Note: the PDK is modified. The flow below ran on ASAP7 with modified .lib files, in which the cells' delays, pin capacitances and power were randomly rescaled. The results are therefore not those of the original ASAP7. The other PDK files (.lef, .gds, wire RC) are unchanged.

[src/rtl/output_layer_mac.sv]
// Output dense layer: streams N_IN activations, accumulates against two class
// weight vectors, adds biases, rescales by FRAC and saturates to 16-bit scores.
module output_layer_mac #(
    parameter int N_IN  = 16,
    parameter int FRAC  = 8,
    parameter int ACC_W = 40,
    parameter int AW    = $clog2(N_IN+1)+1
) (
    input  logic          clk,
    input  logic          reset,
    input  logic [15:0]   act_data,
    input  logic          act_valid,
    output logic          act_ready,
    input  logic          w_we,
    input  logic [AW-1:0] w_addr,
    input  logic [15:0]   w_data,
    output logic [15:0]   score0,
    output logic [15:0]   score1,
    output logic          score_valid,
    output logic          busy
);
    localparam int IW = AW-1;
    localparam int DEPTH = 2**IW;
    localparam logic [IW-1:0] BIAS_IDX = IW'(N_IN);
    localparam logic [IW-1:0] LAST_IDX = IW'(N_IN-1);

    typedef enum logic [1:0] {S_IDLE, S_ACCUM, S_FINISH, S_OUT} state_t;

    state_t                  state;
    logic [IW-1:0]           cnt;
    logic signed [ACC_W-1:0] acc0, acc1;

    // Index N_IN of each bank holds the class bias; entries above it are never written.
    logic signed [15:0] wmem0 [DEPTH];
    logic signed [15:0] wmem1 [DEPTH];

    logic                    accept;
    logic                    wr_ok;
    logic [IW-1:0]           rd_idx;
    logic signed [31:0]      prod0, prod1;
    logic signed [ACC_W-1:0] prod0_ext, prod1_ext;
    logic signed [ACC_W-1:0] bias0_ext, bias1_ext;
    logic signed [ACC_W-1:0] res0, res1;

    assign act_ready = (state == S_IDLE) || (state == S_ACCUM);
    assign busy      = (state != S_IDLE);
    assign accept    = act_valid && act_ready;
    assign wr_ok     = w_we && (state == S_IDLE) && (w_addr[IW-1:0] <= BIAS_IDX);
    assign rd_idx    = (state == S_IDLE) ? '0 : cnt;

    always_comb begin
        prod0     = $signed(act_data) * wmem0[rd_idx];
        prod1     = $signed(act_data) * wmem1[rd_idx];
        prod0_ext = {{(ACC_W-32){prod0[31]}}, prod0};
        prod1_ext = {{(ACC_W-32){prod1[31]}}, prod1};
        bias0_ext = {{(ACC_W-16){wmem0[BIAS_IDX][15]}}, wmem0[BIAS_IDX]};
        bias1_ext = {{(ACC_W-16){wmem1[BIAS_IDX][15]}}, wmem1[BIAS_IDX]};
        // Arithmetic shift floors toward -inf after the bias is aligned to Q.FRAC.
        res0      = (acc0 + (bias0_ext <<< FRAC)) >>> FRAC;
        res1      = (acc1 + (bias1_ext <<< FRAC)) >>> FRAC;
    end

    function automatic logic [15:0] sat16(input logic signed [ACC_W-1:0] v);
        if (v[ACC_W-1:15] == {(ACC_W-15){v[ACC_W-1]}})
            return v[15:0];
        else
            return v[ACC_W-1] ? 16'h8000 : 16'h7fff;
    endfunction

    always_ff @(posedge clk) begin
        if (wr_ok) begin
            if (w_addr[AW-1]) wmem1[w_addr[IW-1:0]] <= w_data;
            else              wmem0[w_addr[IW-1:0]] <= w_data;
        end
    end

    always_ff @(posedge clk or posedge reset) begin
        if (reset) begin
            state       <= S_IDLE;
            cnt         <= '0;
            acc0        <= '0;
            acc1        <= '0;
            score0      <= '0;
            score1      <= '0;
            score_valid <= 1'b0;
        end else begin
            case (state)
                S_IDLE: begin
                    if (accept) begin
                        acc0  <= prod0_ext;
                        acc1  <= prod1_ext;
                        cnt   <= IW'(1);
                        state <= (N_IN == 1) ? S_FINISH : S_ACCUM;
                    end
                end
                S_ACCUM: begin
                    if (accept) begin
                        acc0 <= acc0 + prod0_ext;
                        acc1 <= acc1 + prod1_ext;
                        cnt  <= cnt + IW'(1);
                        if (cnt == LAST_IDX) state <= S_FINISH;
                    end
                end
                S_FINISH: begin
                    score0      <= sat16(res0);
                    score1      <= sat16(res1);
                    score_valid <= 1'b1;
                    state       <= S_OUT;
                end
                S_OUT: begin
                    score_valid <= 1'b0;
                    state       <= S_IDLE;
                end
                default: state <= S_IDLE;
            endcase
        end
    end
endmodule

[config.mk]
export PLATFORM = asap7
export DESIGN_NAME = output_layer_mac
export DESIGN_NICKNAME = d
export VERILOG_FILES = /design/src/rtl/output_layer_mac.sv
export SDC_FILE = /design/constraint.sdc
export NUM_CORES = 2
export LEC_CHECK = 0
export BUFFER_PORTS_ARGS = -buffer_cell BUFx2_ASAP7_75t_R
export CAP_MARGIN = 20
export CORE_ASPECT_RATIO = 0.7
export CORE_MARGIN = 1
export CORE_UTILIZATION = 55
export CORNER = TC
export CTS_CLUSTER_DIAMETER = 8
export DETAILED_ROUTE_END_ITERATION = 8
export PLACE_DENSITY = 0.76
export RECOVER_POWER = 25
export SYNTH_ARGS = -nofsm -noshare
export SYNTH_HDL_FRONTEND = slang
export SYNTH_SLANG_ARGS = --single-unit
export TC_NLDM_LIB_FILES = /design/modified/asap7sc7p5t_AO_RVT_TT_nldm_211120.lib /design/modified/asap7sc7p5t_INVBUF_RVT_TT_nldm_220122.lib /design/modified/asap7sc7p5t_OA_RVT_TT_nldm_211120.lib /design/modified/asap7sc7p5t_SIMPLE_RVT_TT_nldm_211120.lib /design/modified/asap7sc7p5t_SEQ_RVT_TT_nldm_220123.lib
export TNS_END_PERCENT = 5
[constraint.sdc]
# times in ps, capacitances in fF
create_clock -name clk -period 1283 [get_ports clk]
set_clock_uncertainty 15 [all_clocks]
set_input_delay 64.15 -clock clk [delete_from_list [all_inputs] [get_ports clk]]
set_output_delay 64.15 -clock clk [all_outputs]
set_load 0.5 [all_outputs]
[asap7_excerpts/config.mk]
# Some lines of asap7/config.mk
# A value set with ?= is a default, which the design's own settings replace.
export DONT_USE_CELLS          = *x1p*_ASAP7* *xp*_ASAP7*
export DONT_USE_CELLS          += SDF* ICG*
export PLACE_DENSITY ?= 0.60
export MIN_ROUTING_LAYER       ?= M2
export MIN_CLK_ROUTING_LAYER   ?= M4
export MAX_ROUTING_LAYER       ?= M7
[asap7_excerpts/tech.lef]
# Some lines of asap7/lef/asap7_tech_1x_201209.lef
LAYER M2
  TYPE ROUTING ;
  DIRECTION HORIZONTAL ;
  WIDTH 0.018 ;
  PITCH 0.045 0.036 ;
END M2
LAYER M3
  TYPE ROUTING ;
  DIRECTION VERTICAL ;
  PITCH 0.036 ;
  WIDTH 0.018 ;
END M3
LAYER M4
  TYPE ROUTING ;
  DIRECTION HORIZONTAL ;
  PITCH 0.048 ;
  WIDTH 0.024 ;
END M4
LAYER M5
  TYPE ROUTING ;
  DIRECTION VERTICAL ;
  PITCH 0.048 ;
  WIDTH 0.024 ;
END M5
LAYER M6
  TYPE ROUTING ;
  DIRECTION HORIZONTAL ;
  PITCH 0.064 ;
  WIDTH 0.032 ;
END M6
LAYER M7
  TYPE ROUTING ;
  DIRECTION VERTICAL ;
  PITCH 0.064 ;
  WIDTH 0.032 ;
  TYPE ROUTING ;
  DIRECTION VERTICAL ;
END M7
# Some lines of asap7/lef/asap7sc7p5t_28_R_1x_220121a.lef
SITE asap7sc7p5t
  CLASS CORE ;
  SIZE 0.054 BY 0.270 ;
END asap7sc7p5t
[asap7_excerpts/setRC.tcl]
# Some lines of asap7/setRC.tcl
# kohm/um and fF/um, for estimates until the routed wires are extracted.
set_layer_rc -layer M2 -resistance 4.62311E-02 -capacitance 1.84542E-01
set_layer_rc -layer M3 -resistance 3.63251E-02 -capacitance 1.53955E-01
set_layer_rc -layer M4 -resistance 2.03083E-02 -capacitance 1.89434E-01
set_layer_rc -layer M5 -resistance 1.93005E-02 -capacitance 1.71593E-01
set_layer_rc -layer M6 -resistance 1.18619E-02 -capacitance 1.76146E-01
set_layer_rc -layer M7 -resistance 1.25311E-02 -capacitance 1.47030E-01
set_wire_rc -signal -resistance 3.23151E-02 -capacitance 1.73323E-01
set_wire_rc -clock -resistance 5.13971E-02 -capacitance 1.44549E-01
[asap7_excerpts/modified/cells.lib]
/* Modified .lib (not the original ASAP7 values) */
/* Excerpt of the modified library that the flow read. Cells: for some kinds of gate, the type with
   the most instances after synthesis. Some cells of the worst setup path after synthesis are
   included. Delay tables are given for some arcs of that path, cut to the rows and columns near its
   slews and loads. Of an arc's conditions, only those that set its delay on the path are kept. The
   other tables are samples, cut to their first index points. Units and nominal conditions, the same
   in each file, are given once. Everything else is left out. */
/* /design/modified/asap7sc7p5t_AO_RVT_TT_nldm_211120.lib (modified) */
library (asap7sc7p5t_AO_RVT_TT_nldm_211120) {
  delay_model : table_lookup;
  capacitive_load_unit (1,ff);
  leakage_power_unit : "1pW";
  time_unit : "1ps";
  voltage_unit : "1V";
  nom_voltage : 0.7;
  lu_table_template (delay_template_7x7_x1) {
    variable_1 : input_net_transition;
    variable_2 : total_output_net_capacitance;
  }
  power_lut_template (power_template_7x7_x1) {
    variable_1 : input_transition_time;
    variable_2 : total_output_net_capacitance;
  }
  cell (AO21x1_ASAP7_75t_R) {
    area : 0.08748;
    leakage_power () {
      value : 84.9331;
    }
    pin (Y) {
      direction : output;
      function : "(A1 * A2) + (B)";
      internal_power () {
        related_pin : "B";
        when : "(!A1 * !A2)";
        rise_power (power_template_7x7_x1) {
          index_1 ("5, 10, 20");
          index_2 ("0.72, 1.44");
          values ( \
            "0.0778254, 0.080947", \
            "0.0746222, 0.0775675", \
            "0.0714837, 0.073966" \
          );
        }
      }
    }
    pin (A1) {
      direction : input;
      capacitance : 0.750634;
      rise_capacitance : 0.750634;
      fall_capacitance : 0.739097;
    }
    pin (A2) {
      direction : input;
      capacitance : 0.769527;
      rise_capacitance : 0.769527;
      fall_capacitance : 0.768973;
    }
    pin (B) {
      direction : input;
      capacitance : 0.770495;
      rise_capacitance : 0.762088;
      fall_capacitance : 0.770495;
    }
  }
  cell (AO221x1_ASAP7_75t_R) {
    area : 0.1458;
    pin (Y) {
      direction : output;
      function : "(A1 * A2) + (B1 * B2) + (C)";
      timing () {
        related_pin : "B2";
        timing_sense : positive_unate;
        timing_type : combinational;
        when : "(A1 * !A2 * B1 * !C)";
        cell_rise (delay_template_7x7_x1) {
          index_1 ("5, 10, 20");
          index_2 ("0.72, 1.44");
          values ( \
            "18.5889, 21.6265", \
            "19.4654, 22.499", \
            "21.2588, 24.2804" \
          );
        }
      }
    }
    pin (A1) {
      direction : input;
      capacitance : 0.637078;
      rise_capacitance : 0.627643;
      fall_capacitance : 0.637078;
    }
    pin (A2) {
      direction : input;
      capacitance : 0.590768;
      rise_capacitance : 0.587779;
      fall_capacitance : 0.590768;
    }
    pin (B1) {
      direction : input;
      capacitance : 0.699079;
      rise_capacitance : 0.698821;
      fall_capacitance : 0.699079;
    }
    pin (B2) {
      direction : input;
      capacitance : 0.654688;
      rise_capacitance : 0.654688;
      fall_capacitance : 0.647197;
    }
    pin (C) {
      direction : input;
      capacitance : 0.650238;
      rise_capacitance : 0.64159;
      fall_capacitance : 0.650238;
    }
  }
}
/* /design/modified/asap7sc7p5t_INVBUF_RVT_TT_nldm_220122.lib (modified) */
library (asap7sc7p5t_INVBUF_RVT_TT_nldm_211120) {
  lu_table_template (delay_template_7x7_x1) {
    variable_1 : input_net_transition;
    variable_2 : total_output_net_capacitance;
  }
  cell (BUFx2_ASAP7_75t_R) {
    area : 0.0729;
    leakage_power () {
      value : 129.605;
    }
    pin (Y) {
      direction : output;
      function : "A";
      timing () {
        related_pin : "A";
        timing_sense : positive_unate;
        timing_type : combinational;
        cell_fall (delay_template_7x7_x1) {
          index_1 ("10, 20");
          index_2 ("1.44, 2.88, 5.76, 11.52, 23.04");
          values ( \
            "12.8988, 14.8638, 18.2324, 24.4268, 36.5032", \
            "15.254, 17.1642, 20.4899, 26.7496, 38.8201" \
          );
        }
      }
    }
    pin (A) {
      direction : input;
      capacitance : 0.731962;
      rise_capacitance : 0.731962;
      fall_capacitance : 0.731895;
    }
  }
  cell (INVx1_ASAP7_75t_R) {
    area : 0.04374;
    leakage_power () {
      value : 57.8094;
    }
    pin (Y) {
      direction : output;
      function : "!A";
      timing () {
        related_pin : "A";
        timing_sense : negative_unate;
        timing_type : combinational;
        cell_rise (delay_template_7x7_x1) {
          index_1 ("5, 10, 20");
          index_2 ("0.72, 1.44");
          values ( \
            "6.42365, 9.15236", \
            "8.0904, 10.8028", \
            "10.7817, 14.1998" \
          );
        }
      }
    }
    pin (A) {
      direction : input;
      capacitance : 0.793508;
      rise_capacitance : 0.793508;
      fall_capacitance : 0.793148;
    }
  }
}
/* /design/modified/asap7sc7p5t_OA_RVT_TT_nldm_211120.lib (modified) */
library (asap7sc7p5t_OA_RVT_TT_nldm_211120) {
  lu_table_template (delay_template_7x7_x1) {
    variable_1 : input_net_transition;
    variable_2 : total_output_net_capacitance;
  }
  cell (OA21x2_ASAP7_75t_R) {
    area : 0.10206;
    leakage_power () {
      value : 222.278;
    }
    pin (Y) {
      direction : output;
      function : "(A1 * B) + (A2 * B)";
      timing () {
        related_pin : "A1";
        timing_sense : positive_unate;
        timing_type : combinational;
        cell_fall (delay_template_7x7_x1) {
          index_1 ("5, 10, 20, 40");
          index_2 ("1.44, 2.88, 5.76");
          values ( \
            "15.9856, 18.3216, 22.1646", \
            "16.8283, 19.1577, 23.0065", \
            "18.5191, 20.8458, 24.6969", \
            "21.6, 23.9429, 27.8215" \
          );
        }
      }
    }
    pin (A1) {
      direction : input;
      capacitance : 0.52695;
      rise_capacitance : 0.519788;
      fall_capacitance : 0.52695;
    }
    pin (A2) {
      direction : input;
      capacitance : 0.555646;
      rise_capacitance : 0.554728;
      fall_capacitance : 0.555646;
    }
    pin (B) {
      direction : input;
      capacitance : 0.544021;
      rise_capacitance : 0.544021;
      fall_capacitance : 0.536855;
    }
  }
}
/* /design/modified/asap7sc7p5t_SIMPLE_RVT_TT_nldm_211120.lib (modified) */
library (asap7sc7p5t_SIMPLE_RVT_TT_nldm_211120) {
  lu_table_template (delay_template_7x7_x1) {
    variable_1 : input_net_transition;
    variable_2 : total_output_net_capacitance;
  }
  power_lut_template (power_template_7x7_x1) {
    variable_1 : input_transition_time;
    variable_2 : total_output_net_capacitance;
  }
  cell (AND2x2_ASAP7_75t_R) {
    area : 0.08748;
    leakage_power () {
      value : 176.747;
    }
    pin (Y) {
      direction : output;
      function : "(A * B)";
      timing () {
        related_pin : "B";
        timing_sense : positive_unate;
        timing_type : combinational;
        cell_fall (delay_template_7x7_x1) {
          index_1 ("5, 10, 20");
          index_2 ("1.44, 2.88");
          values ( \
            "18.2473, 21.218", \
            "19.87, 22.8571", \
            "23.3976, 26.3653" \
          );
        }
      }
    }
    pin (A) {
      direction : input;
      capacitance : 0.492993;
      rise_capacitance : 0.492993;
      fall_capacitance : 0.479505;
    }
    pin (B) {
      direction : input;
      capacitance : 0.536848;
      rise_capacitance : 0.536546;
      fall_capacitance : 0.536848;
    }
  }
  cell (FAx1_ASAP7_75t_R) {
    area : 0.20412;
    leakage_power () {
      value : 123.07;
    }
    pin (CON) {
      direction : output;
      function : "(!A * !B) + (!A * !CI) + (!B * !CI)";
      internal_power () {
        related_pin : "CI";
        when : "(!A * B)";
        rise_power (power_template_7x7_x1) {
          index_1 ("5, 10, 20");
          index_2 ("0.72, 1.44, 2.88");
          values ( \
            "0.248578, 0.249543, 0.250457", \
            "0.246819, 0.247669, 0.248794", \
            "0.241454, 0.244031, 0.245625" \
          );
        }
      }
    }
    pin (SN) {
      direction : output;
      function : "(A * B * !CI) + (A * !B * CI) + (!A * B * CI) + (!A * !B * !CI)";
    }
    pin (A) {
      direction : input;
      capacitance : 2.5212;
      rise_capacitance : 2.51614;
      fall_capacitance : 2.5212;
    }
    pin (B) {
      direction : input;
      capacitance : 2.75546;
      rise_capacitance : 2.75429;
      fall_capacitance : 2.75546;
    }
    pin (CI) {
      direction : input;
      capacitance : 2.06235;
      rise_capacitance : 2.05937;
      fall_capacitance : 2.06235;
    }
  }
  cell (MAJx2_ASAP7_75t_R) {
    area : 0.13122;
    pin (Y) {
      direction : output;
      function : "(A * B) + (A * C) + (B * C)";
      timing () {
        related_pin : "C";
        timing_sense : positive_unate;
        timing_type : combinational;
        when : "(!A * B)";
        cell_fall (delay_template_7x7_x1) {
          index_1 ("10, 20, 40");
          index_2 ("1.44, 2.88");
          values ( \
            "30.451, 34.2201", \
            "33.5025, 37.2725", \
            "39.0311, 42.7891" \
          );
        }
      }
    }
    pin (A) {
      direction : input;
      capacitance : 0.824713;
      rise_capacitance : 0.824211;
      fall_capacitance : 0.824713;
    }
    pin (B) {
      direction : input;
      capacitance : 1.55624;
      rise_capacitance : 1.5439;
      fall_capacitance : 1.55624;
    }
    pin (C) {
      direction : input;
      capacitance : 1.32343;
      rise_capacitance : 1.32343;
      fall_capacitance : 1.32229;
    }
  }
  cell (NAND2x1_ASAP7_75t_R) {
    area : 0.08748;
    leakage_power () {
      value : 93.0602;
    }
    pin (Y) {
      direction : output;
      function : "(!A) + (!B)";
      timing () {
        related_pin : "A";
        timing_sense : negative_unate;
        timing_type : combinational;
        cell_rise (delay_template_7x7_x1) {
          index_1 ("10, 20, 40");
          index_2 ("0.72, 1.44");
          values ( \
            "14.3901, 18.0333", \
            "18.7433, 22.3179", \
            "25.3845, 30.1312" \
          );
        }
      }
    }
    pin (A) {
      direction : input;
      capacitance : 1.02979;
      rise_capacitance : 1.02979;
      fall_capacitance : 0.99213;
    }
    pin (B) {
      direction : input;
      capacitance : 1.02994;
      rise_capacitance : 1.0284;
      fall_capacitance : 1.02994;
    }
  }
  cell (NOR2x1_ASAP7_75t_R) {
    area : 0.08748;
    leakage_power () {
      value : 91.0897;
    }
    pin (Y) {
      direction : output;
      function : "(!A * !B)";
      timing () {
        related_pin : "A";
        timing_sense : negative_unate;
        timing_type : combinational;
        cell_rise (delay_template_7x7_x1) {
          index_1 ("5, 10, 20");
          index_2 ("0.72, 1.44, 2.88");
          values ( \
            "6.45732, 8.40936, 12.2549", \
            "7.50346, 9.4709, 13.3364", \
            "9.16443, 11.3537, 15.24" \
          );
        }
      }
    }
    pin (A) {
      direction : input;
      capacitance : 0.931265;
      rise_capacitance : 0.896281;
      fall_capacitance : 0.931265;
    }
    pin (B) {
      direction : input;
      capacitance : 0.945977;
      rise_capacitance : 0.945977;
      fall_capacitance : 0.94368;
    }
  }
  cell (OR3x1_ASAP7_75t_R) {
    area : 0.08748;
    leakage_power () {
      value : 57.2962;
    }
    pin (Y) {
      direction : output;
      function : "(A) + (B) + (C)";
    }
    pin (A) {
      direction : input;
      capacitance : 0.627;
      rise_capacitance : 0.627;
      fall_capacitance : 0.624777;
    }
    pin (B) {
      direction : input;
      capacitance : 0.586246;
      rise_capacitance : 0.574248;
      fall_capacitance : 0.586246;
    }
    pin (C) {
      direction : input;
      capacitance : 0.586549;
      rise_capacitance : 0.573431;
      fall_capacitance : 0.586549;
    }
  }
  cell (OR4x1_ASAP7_75t_R) {
    area : 0.10206;
    pin (Y) {
      direction : output;
      function : "(A) + (B) + (C) + (D)";
      timing () {
        related_pin : "D";
        timing_sense : positive_unate;
        timing_type : combinational;
        cell_fall (delay_template_7x7_x1) {
          index_1 ("5, 10, 20");
          index_2 ("0.72, 1.44, 2.88");
          values ( \
            "28.6057, 31.7809, 36.9281", \
            "29.394, 32.5594, 37.7057", \
            "30.8482, 34.0299, 39.1757" \
          );
        }
      }
    }
    pin (A) {
      direction : input;
      capacitance : 0.631946;
      rise_capacitance : 0.631946;
      fall_capacitance : 0.628048;
    }
    pin (B) {
      direction : input;
      capacitance : 0.584966;
      rise_capacitance : 0.573538;
      fall_capacitance : 0.584966;
    }
    pin (C) {
      direction : input;
      capacitance : 0.580644;
      rise_capacitance : 0.569251;
      fall_capacitance : 0.580644;
    }
    pin (D) {
      direction : input;
      capacitance : 0.601266;
      rise_capacitance : 0.58808;
      fall_capacitance : 0.601266;
    }
  }
  cell (TIEHIx1_ASAP7_75t_R) {
    area : 0.04374;
    leakage_power () {
      value : 1.01713;
    }
    pin (H) {
      direction : output;
      function : "1";
    }
  }
  cell (XNOR2x2_ASAP7_75t_R) {
    area : 0.16038;
    leakage_power () {
      value : 250.729;
    }
    pin (Y) {
      direction : output;
      function : "(A * B) + (!A * !B)";
      timing () {
        related_pin : "B";
        timing_sense : negative_unate;
        timing_type : combinational;
        when : "!A";
        cell_rise (delay_template_7x7_x1) {
          index_1 ("5, 10, 20");
          index_2 ("2.88, 5.76, 11.52");
          values ( \
            "23.6275, 28.1326, 36.8067", \
            "24.7634, 29.2693, 37.9318", \
            "27.0206, 31.5275, 40.1916" \
          );
        }
      }
    }
    pin (A) {
      direction : input;
      capacitance : 1.02129;
      rise_capacitance : 1.01681;
      fall_capacitance : 1.02129;
    }
    pin (B) {
      direction : input;
      capacitance : 0.987365;
      rise_capacitance : 0.987365;
      fall_capacitance : 0.877559;
    }
  }
}
/* /design/modified/asap7sc7p5t_SEQ_RVT_TT_nldm_220123.lib (modified) */
library (asap7sc7p5t_SEQ_RVT_TT_nldm_220123) {
  lu_table_template (delay_template_7x7) {
    variable_1 : input_net_transition;
    variable_2 : total_output_net_capacitance;
  }
  power_lut_template (passive_power_template_7x1) {
    variable_1 : input_transition_time;
  }
  cell (DFFASRHQNx1_ASAP7_75t_R) {
    area : 0.37908;
    pin (QN) {
      direction : output;
      function : "IQN";
      timing () {
        related_pin : "CLK";
        timing_sense : non_unate;
        timing_type : rising_edge;
        cell_rise (delay_template_7x7) {
          index_1 ("5, 10");
          index_2 ("1.44, 2.88");
          values ( \
            "36.7072, 42.251", \
            "37.8271, 43.3748" \
          );
        }
      }
    }
    pin (CLK) {
      direction : input;
      capacitance : 0.64343;
      rise_capacitance : 0.64343;
      fall_capacitance : 0.640923;
    }
    pin (D) {
      direction : input;
      capacitance : 0.780734;
      rise_capacitance : 0.780734;
      fall_capacitance : 0.776669;
    }
    pin (RESETN) {
      direction : input;
      capacitance : 1.02831;
      rise_capacitance : 1.02831;
      fall_capacitance : 1.02488;
    }
    pin (SETN) {
      direction : input;
      capacitance : 1.50044;
      rise_capacitance : 1.49736;
      fall_capacitance : 1.50044;
    }
    ff (IQN,IQNN) {
      clear : "!SETN";
      clocked_on : "CLK";
      next_state : "!D";
      preset : "!RESETN";
    }
  }
  cell (DFFHQNx1_ASAP7_75t_R) {
    area : 0.2916;
    leakage_power () {
      value : 211.358;
    }
    pin (QN) {
      direction : output;
      function : "IQN";
    }
    pin (CLK) {
      direction : input;
      capacitance : 0.659883;
      rise_capacitance : 0.659509;
      fall_capacitance : 0.659883;
      internal_power () {
        when : "(!D * !QN)";
        fall_power (passive_power_template_7x1) {
          index_1 ("5, 10, 20");
          values ( \
            "0.533668, 0.530477, 0.524991" \
          );
        }
      }
    }
    pin (D) {
      direction : input;
      capacitance : 0.776763;
      rise_capacitance : 0.776763;
      fall_capacitance : 0.772431;
    }
    ff (IQN,IQNN) {
      clocked_on : "CLK";
      next_state : "!D";
    }
  }
}
The following results are with the modified .lib, not the original.
Use of the excerpt's cells after synthesis
cells by type
  library cell      number  area (µm²)
  INVx1             993     43.434
  AO21x1            844     73.833
  NOR2x1            650     56.862
  AND2x2            589     51.526
  DFFHQNx1          544     158.630
  FAx1              477     97.365
  BUFx2             476     34.700
  NAND2x1           363     31.755
  XNOR2x2           328     52.605
  OA21x2            271     27.658
  OR3x1             166     14.522
  MAJx2             140     18.371
  DFFASRHQNx1       120     45.490
  AO221x1           90      13.122
  OR4x1             55      5.613
  TIEHIx1           1       0.044
  other types (41)  1238    153.469
  total             7345    878.999

Cell delays on the worst setup path before layout
No wires, ideal clock.

launch
  path type = reg2reg
  clock arrival at the launching flip-flop = 0.0 ps

arc by arc
  library cell    arc      edges       slew at the input (ps)  fanout  load capacitance (fF)  arc delay (ps)
  DFFASRHQNx1     CLK->QN  rise->rise  0.0                     2       2.15                   38.3
  BUFx6f          A->Y     rise->rise  21.3                    8       10.04                  16.4
  AOI21x1         A1->Y    rise->fall  12.2                    5       5.77                   20.1
  BUFx6f          A->Y     fall->fall  32.8                    10      9.70                   19.2
  BUFx3           A->Y     fall->fall  10.4                    10      6.54                   16.2
  BUFx2           A->Y     fall->fall  12.3                    10      5.58                   18.5
  BUFx2           A->Y     fall->fall  14.8                    10      6.93                   20.6
  BUFx2           A->Y     fall->fall  17.6                    10      6.30                   20.5
  BUFx2           A->Y     fall->fall  16.3                    10      5.89                   19.8
  BUFx2           A->Y     fall->fall  15.4                    10      7.65                   21.5
  BUFx2           A->Y     fall->fall  19.1                    10      7.41                   22.1
  AO221x1         B1->Y    fall->fall  18.6                    1       0.37                   23.2
  (+26 left out)  --       --          --                      --      --                     --
  MAJx2           C->Y     fall->fall  29.0                    1       0.65                   33.9
  AO221x1         B2->Y    fall->fall  13.4                    1       0.37                   22.6
  OA211x2         B->Y     fall->fall  9.3                     1       0.88                   23.5
  XNOR2x2         B->Y     fall->rise  10.4                    6       5.41                   28.8
  XNOR2x2         B->Y     rise->fall  21.9                    5       2.98                   31.8
  OA21x2          A1->Y    fall->fall  12.9                    3       2.59                   19.2
  MAJx2           C->Y     fall->fall  10.2                    3       2.67                   33.7
  AND2x2          B->Y     fall->fall  17.5                    1       0.77                   21.1
  AO21x1          A2->Y    fall->fall  7.6                     2       1.51                   18.5
  OR4x1           D->Y     fall->fall  12.1                    1       0.99                   30.9
  NAND2x1         A->Y     fall->rise  12.5                    1       0.65                   15.2
  AO221x1         B2->Y    rise->rise  16.1                    1       0.78                   20.8

end of the path
  arrival time = 1365.2 ps
  required time = 1254.6 ps
  slack = -110.6 ps

The following results are with the modified .lib, not the original.
==> results.py <==
metrics = {
    "critical_path": {
        "required_ps": 1314,
        "slowest_delay_ps": 75,
        "arrival_ps": 1345,
        "regToRegSetupSlack_ps": -31,
        "cp_common_cell": "FAx1",
        "startpoint_type": "flip-flop",
        "worst-path-max-fanout": 20,
        "critPathKind": "reg2reg",
        "r2r-start": "state[0]",
        "reg2regPathDepth": 45,
        "worst-path-buf-inv": 12,
        "cp_top_family": "adder cells",
        "slowest_stage": "FAx1",
        "critPathCaptureType": "flip-flop",
        "r2r-end": "acc0[32]",
    },
    "clocking": {
        "clock_sinks": 664,
        "h-tree-depth": 2,
        "numCtsBuffers": 40,
        "clockBufferDepth": 3,
        "clk_pin_slew_worst_paths_ps": 23,
        "root_buffer": "BUFx16f",
        "cts_tree": "done",
        "cts_hold_buf": 0,
        "insertion_delay_ps": 70,
    },
    "synthesis": {
        "synthCells": 7345,
        "ys_seq_elements": 664,
        "synth_cell_types": 57,
        "synth_area_per_cell_um2": 0.120,
        "ys_seq_area_share_pct": 23.2,
        "synth_warnings": 3,
        "syn_area_um2": 879,
    },
    "sta": {
        "hold_viol": 0,
        "fmax_ghz": 0.761,
        "fin_crit_ps": 1314,
        "grt_setup_unrepaired": "yes",
        "slew_viol_final": 74,
        "setup_viol": 15,
        "holdWs_ps": 18.8,
        "tightest_slew_ps": 641,
        "fin_ws_ps": -30.7,
        "slew_headroom_pct": -100,
        "min_period_over_period_pct": 102,
    },
    "routing": {
        "post_drt_wl_per_cell_um": 2.85,
        "finalWirelength_um": 22700,
        "firstDrtPassIters": 5,
        "drc": 0,
        "first_iter_violations": 1970,
        "ant_nets": 0,
        "vias_per_cell": 8.39,
        "num_vias": 66800,
    },
    "min_path": {
        "worstHoldStart": "act_valid",
        "holdPathEnd": "state[0]",
        "hold_path.class": "in2reg",
        "holdPathStages": 2,
    },
    "placement": {
        "place_congestion": 0.643,
        "portBuffers": 76,
        "hpwl_um": 17100,
    },
    "cells_and_area": {
        "ff_latch_area_um2": 204,
        "multi_input_area_um2": 595,
        "antennaDiodeCount": 0,
        "drive_gt1_share_pct": 34.3,
        "final_cell_mix": "INVx1, AO21x1, NOR2x1",
        "mostFrequentLayoutCell": "INVx1",
        "nets": 8138,
        "fill_cells": 7732,
        "area_growth_pct": 6.91,
    },
    "global_route": {
        "overflow": 0,
        "grt_pass1_wl_um": 33900,
        "grt_usage_pct": 15.1,
        "grt_max_degree": 96,
        "grt_pass1_vias": 58400,
    },
    "floorplan": {
        "rows": 123,
        "pin_count": 77,
        "coreArea_um2": 1590,
        "die-area_um2": 1760,
        "start_util_pct": 55.4,
        "die_h_um": 35.4,
        "die_width_um": 49.8,
    },
    "outcome": {
        "violations": "max-capacitance violations, max-slew violations, negative setup slack",
        "status": "complete, but fails checks",
    },
    "job": {
        "maxCapViolCount": 1,
    },
}
[how the worst max path moves through the flow]
stage | start | to | cells after the start
final | state[0] | acc0[32] | 45
after global routing | state[0] | acc1[39] | 45
after CTS | state[0] | acc1[39] | 43
after detailed placement | state[1] | acc0[32] | 43
after global placement | state[1] | acc0[32] | 43
after floorplan | state[1] | acc0[32] | 49
[cells by family (layout without fill, tap and decap cells)]
kind of cell / after synthesis / in the layout / synth area share [%]
simple gates: 2272 / 2272 / 23.4
compound gates: 1822 / 1822 / 22.3
buf+inv: 1502 / 1688 / 9.33
flops: 664 / 664 / 23.2
fa+ha+maj: 617 / 617 / 13.2
xor+xnor: 467 / 467 / 8.54
other cells: 1 / 120 / 0.00498
[cell type report]
type / count / share of cell area (%)
clock inverters: 28 / 0.746
multi-input cells: 5178 / 63.3
clock buffers: 45 / 1.90
tie cells: 120 / 0.559
inverters: 995 / 4.64
well taps: 308 / 0.956
repair buffers: 620 / 6.14
flip-flops and latches: 664 / 21.7
[through the flow]
| stage | cells | util (%) | setup WS (ps) | setup TNS (ps) | instance area, um2 |
|---|---|---|---|---|---|
| final | 7958 | 59.3 | -30.7 | -207 | 940 |
| after global routing | 7958 | 59.3 | -54.1 | -693 | 940 |
| after CTS | 7936 | 59.0 | -1.95 | -2.02 | 936 |
| after detailed placement | 7811 | 57.1 | -63.8 | -645 | 905 |
| after global placement | 7811 | 57.1 | -50.7 | -423 | 905 |
| after floorplan | 7464 | - | -32.5 | -177 | 889 |
[cell usage after synthesis (all sizes together)]
cell type | instances | area share [%]
AO21 | 848 | 8.4
AND5 | 20 | 0.27
AOI211 | 21 | 0.42
OR3 | 168 | 1.7
AO32 | 31 | 0.41
OA221 | 5 | 0.13
OA21 | 271 | 3.1
AO211 | 10 | 0.27
NOR3 | 15 | 0.29
AOI221 | 11 | 0.26
AOI21 | 88 | 1.2
BUF | 507 | 4.4
AO222 | 7 | 0.14
OA222 | 11 | 0.22
OA211 | 210 | 2.8
XOR2 | 130 | 2.4
DFFHQN | 544 | 18
NAND2 | 368 | 3.7
OA22 | 14 | 0.23
OAI22 | 22 | 0.36
AND2 | 591 | 5.9
AND3 | 180 | 1.9
AND4 | 51 | 0.60
OR2 | 128 | 1.3
NOR2 | 652 | 6.5
OR4 | 56 | 0.65
OA31 | 14 | 0.35
XNOR2 | 337 | 6.2
AO221 | 91 | 1.5
OR5 | 22 | 0.29
MAJ | 140 | 2.1
INV | 995 | 5.0
AO22 | 35 | 0.52
AO31 | 6 | 0.16
FA | 477 | 11
TIEHI | 1 | 0.0050
NAND3 | 21 | 0.40
OAI21 | 90 | 1.2
AOI22 | 37 | 0.61
DFFASRHQN | 120 | 5.2
[timing repair]
action | CTS | global route
setup endpoints to repair | 24 | 29
pin swaps | 98 | 124
gates cloned | 1 | 1
resized for setup | 27 | 51
setup buffers | 51 | 20
[metal layers]
metal / track usage (%) / routed length, um / part of all wire, % / vias to the layer above
M3: 26.1 / 9550 / 42 / 6181
M5: 1.59 / 345 / 1.5 / 23
M2: 39.2 / 7980 / 35 / 36900
M6: 0 / 14 / 0.062 / 0
M4: 7.86 / 4820 / 21 / 296
M7: 0 / 0 / 0 / -
M1: - / - / - / 23400
[state kept, by name, indices dropped and copies added (netlist names)]
name,count
score0,16
score1,16
acc0,40
score_valid,1
wmem1,272
acc1,40
state,2
cnt,5
wmem0,272
Power is left out: the tool's default activity adds up to more than one toggle a clock period on the data nets, which glitch-free logic cannot reach.
